`config.mk`:
```
export PLATFORM = ihp-sg13g2
export DESIGN_NAME = if_loader
export DESIGN_NICKNAME = d
export VERILOG_FILES = /design/src/rtl/if_loader_pkg.sv /design/src/rtl/if_loader.sv
export SDC_FILE = /design/constraint.sdc
export NUM_CORES = 1
export LEC_CHECK = 0
export ABC_AREA = 1
export BUFFER_PORTS_ARGS = -buffer_cell sg13g2_buf_2
export CAP_MARGIN = 30
export CORE_ASPECT_RATIO = 0.9
export CORE_UTILIZATION = 45
export DETAILED_ROUTE_END_ITERATION = 16
export PLACE_DENSITY = 0.67
export SYNTH_ARGS = -nofsm -noshare
export SYNTH_HDL_FRONTEND = slang
export SYNTH_SLANG_ARGS = --single-unit
```
`constraint.sdc`:
```
create_clock -name CK -period 2.6 [get_ports CK]
set_input_delay 0.13 -clock CK [delete_from_list [all_inputs] [get_ports CK]]
set_output_delay 0.13 -clock CK [all_outputs]
set_load 0.05 [all_outputs]
```
`src/rtl/if_loader_pkg.sv`:
```
// if_loader_pkg: shared state encoding and default frame header for the input-feature RAM loader
package if_loader_pkg;

    typedef enum logic [1:0] {
        IDLE,
        LOAD,
        CHK,
        FIN
    } state_t;

    localparam logic [7:0] HDR_DEF = 8'hA5;

endpackage

```
`src/rtl/if_loader.sv`:
```
// if_loader: framed byte stream to input-feature RAM writer with mod-256 checksum and idle timeout
module if_loader
    import if_loader_pkg::*;
#(
    parameter int         N_PIX   = 784,
    parameter int         ADDR_W  = 10,
    parameter logic [7:0] HDR     = HDR_DEF,
    parameter int         TIMEOUT = 50_000_000
) (
    input  logic              CK,
    input  logic              RB,
    input  logic              RX_VALID_I,
    input  logic [7:0]        RX_DATA_I,
    output logic              RX_READY_O,
    input  logic              CLR_I,
    output logic [ADDR_W-1:0] RAM_IF_ADDR_O,
    output logic [7:0]        RAM_IF_DATA_O,
    output logic              RAM_IF_WREN_O,
    output logic              BUSY_O,
    output logic              DONE_O,
    output logic              ERR_O
);

    localparam int                TW     = $clog2(TIMEOUT + 1);
    localparam logic [ADDR_W-1:0] LAST   = ADDR_W'(N_PIX - 1);
    localparam logic [TW-1:0]     T_LAST = TW'(TIMEOUT - 1);

    state_t            state;
    logic [ADDR_W-1:0] cnt;
    logic [7:0]        sum;
    logic [TW-1:0]     timer;
    logic              acc;

    assign acc = RX_VALID_I && RX_READY_O;

    // frame FSM with registered write port; the timer fires on the idle edge that would bring it to TIMEOUT
    always_ff @(posedge CK or negedge RB) begin
        if (!RB) begin
            state         <= IDLE;
            cnt           <= '0;
            sum           <= '0;
            timer         <= '0;
            RX_READY_O    <= 1'b0;
            RAM_IF_ADDR_O <= '0;
            RAM_IF_DATA_O <= '0;
            RAM_IF_WREN_O <= 1'b0;
            BUSY_O        <= 1'b0;
            DONE_O        <= 1'b0;
            ERR_O         <= 1'b0;
        end else begin
            RAM_IF_WREN_O <= 1'b0;
            DONE_O        <= 1'b0;
            if (CLR_I) begin
                state      <= IDLE;
                ERR_O      <= 1'b0;
                BUSY_O     <= 1'b0;
                RX_READY_O <= 1'b1;
            end else begin
                case (state)
                    IDLE: begin
                        RX_READY_O <= 1'b1;
                        if (acc && RX_DATA_I == HDR) begin
                            state  <= LOAD;
                            cnt    <= '0;
                            sum    <= '0;
                            timer  <= '0;
                            ERR_O  <= 1'b0;
                            BUSY_O <= 1'b1;
                        end
                    end
                    LOAD, CHK: begin
                        if (acc) begin
                            timer <= '0;
                            if (state == LOAD) begin
                                RAM_IF_ADDR_O <= cnt;
                                RAM_IF_DATA_O <= RX_DATA_I;
                                RAM_IF_WREN_O <= 1'b1;
                                sum           <= sum + RX_DATA_I;
                                cnt           <= cnt + 1'b1;
                                if (cnt == LAST) state <= CHK;
                            end else if (RX_DATA_I == sum) begin
                                state      <= FIN;
                                DONE_O     <= 1'b1;
                                RX_READY_O <= 1'b0;
                                BUSY_O     <= 1'b0;
                            end else begin
                                state  <= IDLE;
                                ERR_O  <= 1'b1;
                                BUSY_O <= 1'b0;
                            end
                        end else if (timer == T_LAST) begin
                            state  <= IDLE;
                            ERR_O  <= 1'b1;
                            BUSY_O <= 1'b0;
                        end else begin
                            timer <= timer + 1'b1;
                        end
                    end
                    FIN: begin
                        state      <= IDLE;
                        RX_READY_O <= 1'b1;
                    end
                endcase
            end
        end
    end

endmodule

```
==> tab_implementation.tex, run 1 <==
\begin{tabular}{lr}
\hline
Metric & Value \\
\hline
\multicolumn{2}{l}{\textbf{Synth}} \\
Share of the synthesized netlist area taken by xor and xnor gates & 2.10\% \\
Dominant combinational cell family by area after synthesis & simple AND/OR/NAND/NOR gates \\
Synthesized flop and latch total & slightly below 70 \\
Synthesized netlist net count & approximately 430 \\
Count of warnings emitted by yosys & 1 \\
Share of the synthesized area in the top cell type & between 50\% and 60\% \\
Area contributors post-synth & sg13g2\_dfrbpq\_1 54\%, sg13g2\_nand2\_1 8.0\%, sg13g2\_nor3\_1 6.3\% \\
Number of distinct standard cells referenced by the synthesized netlist & 27 \\
Area fraction in compound gates after synthesis & between 7 and 8\% \\
Largest area contributor in the synthesized netlist & sg13g2\_dfrbpq\_1 \\
Basic-gate share of the synthesized area counting and, or, nand and nor cells & between 20 and 30\% \\
Average cell area after synthesis & roughly 15 um\^{}2 \\
Proportion of synthesized chip area in sequential cells & a little over half \\
Mux share of post-synthesis cell area & under 10\% \\
Post-Synthesis Cells & roughly 420 \\
Mapped Area & 0.00622 mm\^{}2 \\
\multicolumn{2}{l}{\textbf{Die}} \\
DIE HEIGHT & 147 um \\
Floorplan core area & roughly 0.014 mm\^{}2 \\
Number of I/O pins & 35 \\
Number of placement rows & 29 \\
Starting density of the core & a little under half \\
Area of the die & 0.0233 mm\^{}2 \\
Number of tapcells & 0 \\
Horizontal die dimension & $\sim$160 um \\
\multicolumn{2}{l}{\textbf{Routing}} \\
DR WL Metal3 & 4780 um \\
Number of routed nets with antenna violations & 0 \\
Number of design-rule violations left by the first detailed-router iteration & between 150 and 200 \\
Metal4 wirelength from detailed routing & roughly 220 um \\
Post-route Metal2 wirelength & 5400 um \\
DRC violation count after routing & 0 \\
Total iterations of the first detailed-routing run & 4 \\
Detail-routed via count per cell & about 5.7 \\
Routed Wire Length & roughly 10000 um \\
Count of vias placed by the detailed router & between 2000 and 3000 \\
Detailed-route wire length per cell & approximately 21 um \\
\multicolumn{2}{l}{\textbf{Critical path}} \\
Peak per-stage delay on the critical path & 0.34 ns \\
WP buf/inv & 4 \\
Critical path start-end classification & input pin to flop \\
Slowest-stage cell, CP & sg13g2\_dlygate4sd3\_1 \\
Critical path depth in cells & 14 \\
Required time of the critical path & 2.80 ns \\
Ordered cell list for the critical path & dlygate4sd3\_1 -> buf\_2 -> inv\_1 -> nor3\_1 -> nand4\_1 -> nand2\_1 -> nand3\_1 -> nor2\_1 -> inv\_1 -> nor3\_1 -> nand2\_1 -> nor2\_1 -> nor2\_1 -> nor3\_1 \\
Kind of cell with the highest combined delay on the critical path & simple AND/OR/NAND/NOR gates \\
Maximum net fanout on the critical path & 4 \\
Worst Reg2Reg Path Length in Cells & 14 \\
Type of destination of the critical path & flop \\
Startpoint class of the critical path & input pin \\
Data arrival time of the critical path & 2.02 ns \\
\multicolumn{2}{l}{\textbf{Clock network}} \\
CTS Hold Buffers Added & 1 \\
Post-CTS sizing & 0 \\
Sink Count & 69 \\
Buffer depth of the longest clock path & 2 \\
Cts bufs inserted & 17 \\
Total setup buffers inserted after CTS & 0 \\
Worst-skew pair later-pin latency & between 0.3 and 0.4 ns \\
CTS tree & built \\
Clock slew at the register clock pins of the worst setup and hold paths & about 0.03 ns \\
Root cell of the clock tree & sg13g2\_buf\_4 \\
Number of H-tree levels & 4 \\
\multicolumn{2}{l}{\textbf{Timing}} \\
Total negative slack for setup checks & 0 ns \\
Slew margin rel. & roughly 75\% \\
Slew of the pin with the lowest slew margin & approximately 0.63 ns \\
Upper clock frequency limit & 549 MHz \\
Setup repair after global routing missed its margin & no \\
Crit share post-route & about 70\% \\
Worst setup slack after layout & $\sim$0.78 ns \\
Worst clock skew & $\sim$0.0041 ns \\
Clock period minus worst slack & 1.82 ns \\
Finish-stage setup viols & 0 \\
Number of max-fanout violations in the final report & 1 \\
Final hold violations & 0 \\
Final slew viol count & 0 \\
\multicolumn{2}{l}{\textbf{Run}} \\
Total of max-cap violations & 0 \\
\multicolumn{2}{l}{\textbf{Layout}} \\
Fraction of layout instances using a drive strength above 1 & between 10\% and 20\% \\
Most common library cell in the layout ignoring fill and taps & sg13g2\_inv\_1 \\
Growth of design area from synthesis to finish & 14.9\% \\
Number of nets in the layout & about 500 \\
Commonest non-fill, non-tap cells in the layout & 77 x sg13g2\_inv\_1, 69 x sg13g2\_dfrbpq\_1, 69 x sg13g2\_nand2\_1, 52 x sg13g2\_nor2\_1, 43 x sg13g2\_nor3\_1 \\
N\_diodes & 0 \\
\multicolumn{2}{l}{\textbf{Global routing}} \\
Number of global-route vias before repair & 3009 \\
Antenna violations before repair & 0 \\
First-pass GRT wire length & 17700 um \\
Sum of overflow across all layers after global routing & 0 \\
Pin count of the biggest net entering global routing & 17 \\
All-Layer GR Usage & 6.49\% \\
\multicolumn{2}{l}{\textbf{Power}} \\
Cell area power density & approximately 490 mW/mm\^{}2 \\
Worst ir drop on vdd & approximately 6.4 mV \\
Leakage power total & 428 nW \\
\multicolumn{2}{l}{\textbf{Hold path}} \\
Worst hold path stage count & 3 \\
Hold Path Class & input pin to flop \\
\multicolumn{2}{l}{\textbf{Placement}} \\
Hpwl dp & between 8000 and 9000 um \\
Placement-stage worst setup slack & approximately 0.78 ns \\
RD Place Congestion & 0.468 \\
Count of input and output buffers & 34 \\
\multicolumn{2}{l}{\textbf{Status}} \\
Result of the run & complete, but fails checks \\
Violated checks & fanout limit \\
\hline
\end{tabular}
## Yosys cell counts
cell type	n
sg13g2_dfrbpq_1	69
sg13g2_nand2_1	69
sg13g2_inv_1	66
sg13g2_nor2_1	52
sg13g2_nor3_1	43
sg13g2_o21ai_1	29
sg13g2_a21oi_1	16
sg13g2_nand3_1	15
sg13g2_nand4_1	8
sg13g2_buf_1	6
sg13g2_xor2_1	6
sg13g2_mux2_1	5
sg13g2_nor2b_1	4
sg13g2_nor4_1	4
sg13g2_a221oi_1	3
sg13g2_nand2b_1	3
sg13g2_xnor2_1	3
sg13g2_nand2_2	2
sg13g2_nand3b_1	2
sg13g2_nor2_2	2
sg13g2_nor3_2	2
sg13g2_a21o_1	1
sg13g2_and2_1	1
sg13g2_and3_1	1
sg13g2_buf_2	1
sg13g2_buf_4	1
sg13g2_inv_2	1
## power breakdown
part / internal (W) / switching (W)
Sequential: 0.00180 / 0.0000987
Combinational: 0.000261 / 0.000580
Clock: 0.000476 / 0.000306
## per-stage QoR
step / cell area, um^2 / util [%] / instances / power, W / hold slack (ns)
after floorplan: 6220 / - / 415 / 0.00250 / 0.206
after global placement: 6620 / 48.9 / 462 / 0.00273 / 0.277
after detailed placement: 6620 / 48.9 / 462 / 0.00275 / 0.279
after CTS: 7080 / 52.4 / 491 / 0.00354 / 0.00466
after global routing: 7150 / 52.9 / 495 / 0.00370 / 0.00277
final: 7150 / 52.9 / 495 / 0.00352 / 0.0201
## routing by layer
layer | track usage, % | up-vias | part of all wire [%]
Metal5 | 0 | - | 0
Metal4 | 0.138 | 0 | 2.1
Metal3 | 10.7 | 47 | 46
Metal2 | 15.8 | 1250 | 52
Metal1 | - | 1547 | -
## worst min-delay path, stage by stage
cell and delay, ns:
sg13g2_buf_2 0.07, sg13g2_inv_1 0.05, sg13g2_o21ai_1 0.06
## final cells by class
class                   instances  area (um^2)
inverters                      67          367
flip-flops and latches         69         3380
clock inverters                11         59.9
repair buffers                 60          543
fillers                       792         6370
clock buffers                  17          392
multi-input cells             271         2410
## sequential cells by signal, summed over array words and instances (netlist names)
signal,count
RAM_IF_ADDR_O,10
state,2
sum,8
RAM_IF_DATA_O,8
DONE_O,1
BUSY_O,1
ERR_O,1
RAM_IF_WREN_O,1
cnt,10
RX_READY_O,1
timer,26
## cells by family after synthesis
logic type / count (synthesis)
DFF: 69
xor gates and xnor gates: 9
AOI/OAI and AO/OA: 49
muxes: 5
and+or+nand+nor: 208
buffers and inverters: 75
## path summary, 6_finish.rpt
check	start	end	slack [ns]
worst max-delay path	RX_DATA_I[0]	cnt[7]	0.78
max in group asynchronous	RB	timer[3]	1.43
worst min register to register	timer[15]	timer[15]	0.28
min in group asynchronous	RB	sum[5]	0.38
worst min-delay path	RX_DATA_I[2]	RAM_IF_DATA_O[2]	0.02
worst max register to register	state[1]	cnt[7]	0.79
No activity file was read; power rests on OpenSTA's default activity.
==> run 2: changes to the inputs <==
- clock period: 2.6 -> 1.8 ns (I/O delays scaled with it)
==> run 2 against run 1 <==
Net effect: the run still ends with fanout limit unresolved; sequential share of layout area down 1.4 points; cell area up 3.1%; global-route usage up 0.16 points.
==> tab_implementation.tex, run 2 (synthesis gave the netlist of run 1 again) <==
\begin{tabular}{lr}
\hline
Metric & Value \\
\hline
\multicolumn{2}{l}{\textbf{Timing}} \\
Clock period minus worst slack & between 1.5 and 2 ns \\
Worst setup slack after layout & 0.129 ns (-0.648 ns) \\
Finish-stage setup viols & 0 (unchanged) \\
Worst clock skew & 0.00470 ns (+0.000632 ns) \\
Crit share post-route & between 90\% and 100\% \\
Number of max-fanout violations in the final report & 1 (unchanged) \\
Hold Worst Slack & 0.0857 ns (+0.0656 ns) \\
Upper clock frequency limit & roughly 600 MHz \\
Final hold violations & 0 (unchanged) \\
Slew of the pin with the lowest slew margin & 0.253 ns (-0.372 ns) \\
Slew margin rel. & 89.9\% (+15 points) \\
Final slew viol count & 0 (unchanged) \\
\multicolumn{2}{l}{\textbf{Routing}} \\
DR WL Metal3 & 4890 um (+2.2\%) \\
Detailed-route wire length per cell & 21.0 um (about the same) \\
Post-route Metal2 wirelength & 5690 um (+5.4\%) \\
Metal4 wirelength from detailed routing & 178 um (-20\%) \\
Detail-routed via count per cell & 5.86 (+2.0\%) \\
Count of vias placed by the detailed router & 3000 (+5.5\%) \\
Routed Wire Length & 10800 um (+3.4\%) \\
Total iterations of the first detailed-routing run & 4 (unchanged) \\
Number of routed nets with antenna violations & 0 (unchanged) \\
DRC violation count after routing & 0 (unchanged) \\
Number of design-rule violations left by the first detailed-router iteration & 150 (-19\%) \\
\multicolumn{2}{l}{\textbf{Critical path}} \\
Kind of cell with the highest combined delay on the critical path & simple AND/OR/NAND/NOR gates \\
Required time of the critical path & 2.01 ns (-0.79 ns) \\
Critical path start-end classification & input pin to flop \\
Data arrival time of the critical path & 1.88 ns (-0.14 ns) \\
Startpoint class of the critical path & input pin \\
WP buf/inv & 4 (unchanged) \\
Peak per-stage delay on the critical path & 0.36 ns (+0.02 ns) \\
Maximum net fanout on the critical path & 4 (unchanged) \\
Cell repeated most along the worst path & sg13g2\_nand3\_1 \\
Ordered cell list for the critical path & dlygate4sd3\_1 -> buf\_2 -> inv\_1 -> nor3\_2 -> nand4\_1 -> nand2\_1 -> nand3\_1 -> nor2\_2 -> nand3\_1 -> buf\_2 -> nor3\_2 -> nand3\_1 -> a21oi\_1 \\
Slowest-stage cell, CP & sg13g2\_dlygate4sd3\_1 \\
Type of destination of the critical path & flop \\
Register-to-register setup slack & 0.16 ns (-0.63 ns) \\
\multicolumn{2}{l}{\textbf{Layout}} \\
Number of nets in the layout & 515 (+3.4\%) \\
Commonest non-fill, non-tap cells in the layout & 76 x sg13g2\_inv\_1, 68 x sg13g2\_dfrbpq\_1, 68 x sg13g2\_nand2\_1, 48 x sg13g2\_nor2\_1, 41 x sg13g2\_nor3\_1 \\
Growth of design area from synthesis to finish & 18.5\% \\
N\_diodes & 0 (unchanged) \\
Final Cell Area & 0.00737 mm\^{}2 (+3.1\%) \\
Largest registers in the final layout & timer (26), RAM\_IF\_ADDR\_O (10), cnt (10) \\
Final core occ & 54.5\% (+1.7 points) \\
Fraction of layout instances using a drive strength above 1 & 14.3\% (+2.5 points) \\
Flip-flop count of the largest register after layout & 26 (unchanged) \\
Most flops, register & timer \\
Most common library cell in the layout ignoring fill and taps & sg13g2\_inv\_1 \\
\multicolumn{2}{l}{\textbf{Clock network}} \\
Clock slew at the register clock pins of the worst setup and hold paths & 0.03 ns (about the same) \\
Sink Count & 69 (unchanged) \\
Cts bufs inserted & 17 (unchanged) \\
Root cell of the clock tree & sg13g2\_buf\_4 \\
Worst-skew pair later-pin latency & 0.34 ns (about the same) \\
Buffer depth of the longest clock path & 2 (unchanged) \\
CTS tree & built \\
Number of H-tree levels & 4 (unchanged) \\
\multicolumn{2}{l}{\textbf{Power}} \\
Worst ir drop on vdd & 8.19 mV (+28\%) \\
Cell area power density & 697 mW/mm\^{}2 (+42\%) \\
Total power & 0.00514 W (+46\%) \\
Leakage power total & 419 nW (-2.0\%) \\
\multicolumn{2}{l}{\textbf{Die}} \\
Number of placement rows & 29 (unchanged) \\
Floorplan core area & 0.0135 mm\^{}2 (unchanged) \\
DIE HEIGHT & 147 um (unchanged) \\
Area of the die & 0.0233 mm\^{}2 (unchanged) \\
Number of tapcells & 0 (unchanged) \\
Horizontal die dimension & 159 um (unchanged) \\
Number of I/O pins & 35 (unchanged) \\
Starting density of the core & 46.0\% (unchanged) \\
\multicolumn{2}{l}{\textbf{Placement}} \\
Placement-stage worst setup slack & 0.0738 ns (-0.705 ns) \\
Hpwl dp & 8110 um (+1.3\%) \\
Count of input and output buffers & 34 (unchanged) \\
RD Place Congestion & 0.482 (+3.1\%) \\
Post-DP Area & 0.00667 mm\^{}2 (+0.88\%) \\
\multicolumn{2}{l}{\textbf{Hold path}} \\
Hold Path Class & input pin to flop \\
\multicolumn{2}{l}{\textbf{Global routing}} \\
Pin count of the biggest net entering global routing & 17 (unchanged) \\
Antenna violations before repair & 0 (unchanged) \\
First-pass GRT wire length & 18000 um (+1.5\%) \\
Number of global-route vias before repair & 3075 (+2.2\%) \\
All-Layer GR Usage & 6.65\% (+0.16 points) \\
Sum of overflow across all layers after global routing & 0 (unchanged) \\
\multicolumn{2}{l}{\textbf{Run}} \\
Total of max-cap violations & 0 (unchanged) \\
\multicolumn{2}{l}{\textbf{Status}} \\
Violated checks & fanout limit \\
Result of the run & complete, but fails checks \\
\hline
\end{tabular}
run 2: final cells by class:
| type | instances | area, um^2 |
|---|---|---|
| Clock inverter | 11 | 59.9 |
| Sequential cell | 69 | 3380 |
| Timing Repair Buffer | 77 | 720 |
| Multi-Input combinational cell | 271 | 2450 |
| Clock buffer | 17 | 392 |
| Fill cell | 782 | 6150 |
| Inverter | 67 | 372 |
run 2: repair_timing:
action	CTS	global route
endpoints found under the hold margin	14	0
setup endpoints to repair	0	27
hold buffers	10	0
gates resized for setup	0	12
setup buffers	0	5
run 2: power breakdown:
group	internal, W	switching, W	total [W]
registers	0.00260	0.000146	0.00274
clock network	0.000688	0.000439	0.00113
logic	0.000397	0.000871	0.00127
total	0.00368	0.00146	0.00514
run 2: worst reg2reg max path: stages, from the launching register on:
cell and delay [ns]:
sg13g2_dfrbpq_1 0.22, sg13g2_inv_1 0.08, sg13g2_nor2_1 0.05, sg13g2_inv_1 0.07
sg13g2_nand2_2 0.09, sg13g2_inv_2 0.06, sg13g2_nor2_2 0.05, sg13g2_inv_1 0.08
sg13g2_nor3_1 0.07, sg13g2_nor2_2 0.11, sg13g2_nand3_1 0.18, sg13g2_buf_2 0.13
sg13g2_nor3_2 0.11, sg13g2_nand3_1 0.13, sg13g2_a21oi_1 0.08
run 2: through the flow:
step	instances	TNS, ns
6_report	512	0
5_1_grt	512	-0.0320
3_5_place_dp	469	0
4_1_cts	507	0
3_3_place_gp	469	0
2_1_floorplan	415	0
run 2: path summary, 6_finish.rpt:
kind                                   start  cells after the start               end
worst min register to register      timer[7]                      2          timer[7]
max in group asynchronous                 RB                      4  RAM_IF_ADDR_O[4]
min in group asynchronous                 RB                      2  RAM_IF_DATA_O[4]
worst min-delay path              RX_VALID_I                      5            DONE_O
worst max register to register      state[1]                     14         timer[24]
worst max-delay path            RX_DATA_I[0]                     13         timer[24]
run 2: metal layers:
metal   global-route usage [%]  part of all wire [%]
Metal4                       0                   1.7
Metal3                    10.8                    45
Metal5                       0                     0
Metal2                    16.5                    53
==> run 3: changes to the inputs <==
- MAX_ROUTING_LAYER: not set -> Metal4
==> run 3 against run 2 <==
Net effect: count of clock-buffer cells in the layout unchanged; non-clock buffer count unchanged; clock skew down 0.00057 ns; the flow still finishes with violations (fanout limit); power down 0.21%; critical path depth unchanged; cell area about the same; clock power about the same; worst hold slack about the same; sequential power about the same; cell count unchanged.
==> tab_implementation.tex, run 3 (synthesis gave the netlist of run 1 again) <==
\begin{tabular}{lr}
\hline
Metric & Value \\
\hline
\multicolumn{2}{l}{\textbf{Timing}} \\
Final hold violations & 0 (unchanged) \\
Crit share post-route & 92.1\% (-0.73 points) \\
Clock period minus worst slack & 1.66 ns (-0.0131 ns) \\
Number of max-fanout violations in the final report & 1 (unchanged) \\
Upper clock frequency limit & 603 MHz (+0.79\%) \\
Final slew viol count & 0 (unchanged) \\
Finish-stage setup viols & 0 (unchanged) \\
Worst clock skew & 0.00413 ns (-0.000566 ns) \\
Slew margin rel. & 90.3\% (+0.42 points) \\
Slew of the pin with the lowest slew margin & 0.242 ns (-0.0106 ns) \\
Setup repair after global routing missed its margin & yes \\
Hold Worst Slack & 0.0852 ns (-0.000477 ns) \\
\multicolumn{2}{l}{\textbf{Critical path}} \\
Critical path start-end classification & input pin to flop \\
Startpoint class of the critical path & input pin \\
Maximum net fanout on the critical path & 4 (unchanged) \\
Peak per-stage delay on the critical path & 0.36 ns (about the same) \\
Data arrival time of the critical path & 1.86 ns (-0.02 ns) \\
Required time of the critical path & 2.01 ns (about the same) \\
Cell repeated most along the worst path & sg13g2\_nand3\_1 \\
Ordered cell list for the critical path & dlygate4sd3\_1 -> buf\_2 -> inv\_1 -> nor3\_1 -> nand4\_1 -> nand2\_1 -> nand3\_1 -> nor2\_2 -> nand3\_1 -> buf\_1 -> nor3\_2 -> nand3\_1 -> a21oi\_1 \\
Type of destination of the critical path & flop \\
Slowest-stage cell, CP & sg13g2\_dlygate4sd3\_1 \\
WP buf/inv & 4 (unchanged) \\
Kind of cell with the highest combined delay on the critical path & simple AND/OR/NAND/NOR gates \\
\multicolumn{2}{l}{\textbf{Clock network}} \\
CTS tree & built \\
Cts bufs inserted & 17 (unchanged) \\
Buffer depth of the longest clock path & 2 (unchanged) \\
Worst-skew pair later-pin latency & 0.33 ns (about the same) \\
Number of H-tree levels & 4 (unchanged) \\
Root cell of the clock tree & sg13g2\_buf\_4 \\
Sink Count & 69 (unchanged) \\
Clock slew at the register clock pins of the worst setup and hold paths & 0.03 ns (about the same) \\
\multicolumn{2}{l}{\textbf{Global routing}} \\
Sum of overflow across all layers after global routing & 0 (unchanged) \\
All-Layer GR Usage & 9.29\% (+2.6 points) \\
First-pass GRT wire length & 18100 um (+0.44\%) \\
Number of global-route vias before repair & 3101 (+0.85\%) \\
Antenna violations before repair & 0 (unchanged) \\
Pin count of the biggest net entering global routing & 17 (unchanged) \\
\multicolumn{2}{l}{\textbf{Status}} \\
Violated checks & fanout limit \\
Result of the run & complete, but fails checks \\
\multicolumn{2}{l}{\textbf{Routing}} \\
Count of vias placed by the detailed router & 2983 (-0.57\%) \\
Detailed-route wire length per cell & 21.2 um (+0.92\%) \\
Total iterations of the first detailed-routing run & 4 (unchanged) \\
Metal4 wirelength from detailed routing & 150 um (-16\%) \\
Number of routed nets with antenna violations & 0 (unchanged) \\
DR WL Metal3 & 4860 um (-0.65\%) \\
Detail-routed via count per cell & 5.83 (-0.57\%) \\
Post-route Metal2 wirelength & 5850 um (+2.8\%) \\
DRC violation count after routing & 0 (unchanged) \\
Routed Wire Length & 10900 um (+0.92\%) \\
Number of design-rule violations left by the first detailed-router iteration & 160 (+6.7\%) \\
\multicolumn{2}{l}{\textbf{Placement}} \\
Count of input and output buffers & 34 (unchanged) \\
Number of placed instances, taps included & 469 (unchanged) \\
RD Place Congestion & 0.596 (+24\%) \\
Hpwl dp & 8110 um (unchanged) \\
Post-DP Area & 0.00667 mm\^{}2 (unchanged) \\
\multicolumn{2}{l}{\textbf{Die}} \\
Area of the die & 0.0233 mm\^{}2 (unchanged) \\
DIE HEIGHT & 147 um (unchanged) \\
Number of tapcells & 0 (unchanged) \\
Starting density of the core & 46.0\% (unchanged) \\
Number of I/O pins & 35 (unchanged) \\
Horizontal die dimension & 159 um (unchanged) \\
Floorplan core area & 0.0135 mm\^{}2 (unchanged) \\
Number of placement rows & 29 (unchanged) \\
\multicolumn{2}{l}{\textbf{Run}} \\
Total of max-cap violations & 0 (unchanged) \\
\multicolumn{2}{l}{\textbf{Layout}} \\
Number of nets in the layout & 515 (unchanged) \\
N\_diodes & 0 (unchanged) \\
Most flops, register & timer \\
Area of combinational cells with multiple inputs & 0.00245 mm\^{}2 (unchanged) \\
Flip-flop count of the largest register after layout & 26 (unchanged) \\
Commonest non-fill, non-tap cells in the layout & 76 x sg13g2\_inv\_1, 69 x sg13g2\_dfrbpq\_1, 68 x sg13g2\_nand2\_1, 49 x sg13g2\_nor2\_1, 41 x sg13g2\_nor3\_1 \\
Final Cell Area & 0.00736 mm\^{}2 (about the same) \\
Finished Layout Cells & 512 (unchanged) \\
Growth of design area from synthesis to finish & 18.4\% (about the same) \\
Most common library cell in the layout ignoring fill and taps & sg13g2\_inv\_1 \\
Fraction of layout instances using a drive strength above 1 & 13.9\% (-0.39 points) \\
Fill cell count & 783 (+0.13\%) \\
Final core occ & 54.5\% (about the same) \\
Area taken by flip-flops and latches & 0.00338 mm\^{}2 (about the same) \\
Largest registers in the final layout & timer (26), RAM\_IF\_ADDR\_O (10), cnt (10) \\
\multicolumn{2}{l}{\textbf{Hold path}} \\
Hold Path Class & input pin to flop \\
\multicolumn{2}{l}{\textbf{Power}} \\
Leakage power total & 420 nW (+0.14\%) \\
Total power & 0.00513 W (-0.21\%) \\
Cell area power density & 696 mW/mm\^{}2 (-0.11\%) \\
Worst ir drop on vdd & 8.14 mV (-0.58\%) \\
\hline
\end{tabular}
## run 3: final cells by class
class                   instances  area share [%]
clock inverters                11           0.813
repair buffers                 77            9.76
flip-flops and latches         69            45.9
multi-input cells             271            33.2
clock buffers                  17            5.32
inverters                      67            5.00
## run 3: tightest hold or removal path, delay by kind of cell
kind                   cells  cell delay [ns]
buffers and inverters      2             0.12
and+or+nand+nor            3             0.16
## run 3: timing repair
action                                  CTS  global route
endpoints found under the hold margin    14             0
hold buffers                             10             0
endpoints found under the setup margin    0            27
gates resized for setup                   0             9
setup buffers                             0             5
## run 3: routing by layer
| metal | GRT usage (%) | part of all wire, % |
|---|---|---|
| Metal4 | 0 | 1.4 |
| Metal3 | 10.7 | 45 |
| Metal5 | - | 0 |
| Metal2 | 16.6 | 54 |
## run 3: power by group
| part | internal [W] | switching [W] |
|---|---|---|
| clock network | 0.000687 | 0.000439 |
| registers | 0.00260 | 0.000145 |
| logic | 0.000393 | 0.000865 |
## run 3: per-stage QoR
stage	worst slack (ns)	TNS [ns]
global placement	0.0867	0
global route	-0.0356	-0.0913
CTS	0.0574	0
finish	0.142	0
detailed placement	0.0738	0
floorplan	0.212	0
## run 3: worst paths after layout
kind | to | cells past startpoint | slack (ns) | from
setup / recovery | timer[24] | 13 | 0.14 | RX_DATA_I[0]
hold / removal | DONE_O | 5 | 0.09 | RX_VALID_I
setup reg to reg | state[1] | 14 | 0.17 | state[1]
hold reg to reg | timer[7] | 2 | 0.29 | timer[7]
max in group asynchronous | RAM_IF_ADDR_O[7] | 4 | 0.90 | RB
min in group asynchronous | RAM_IF_DATA_O[4] | 2 | 0.37 | RB
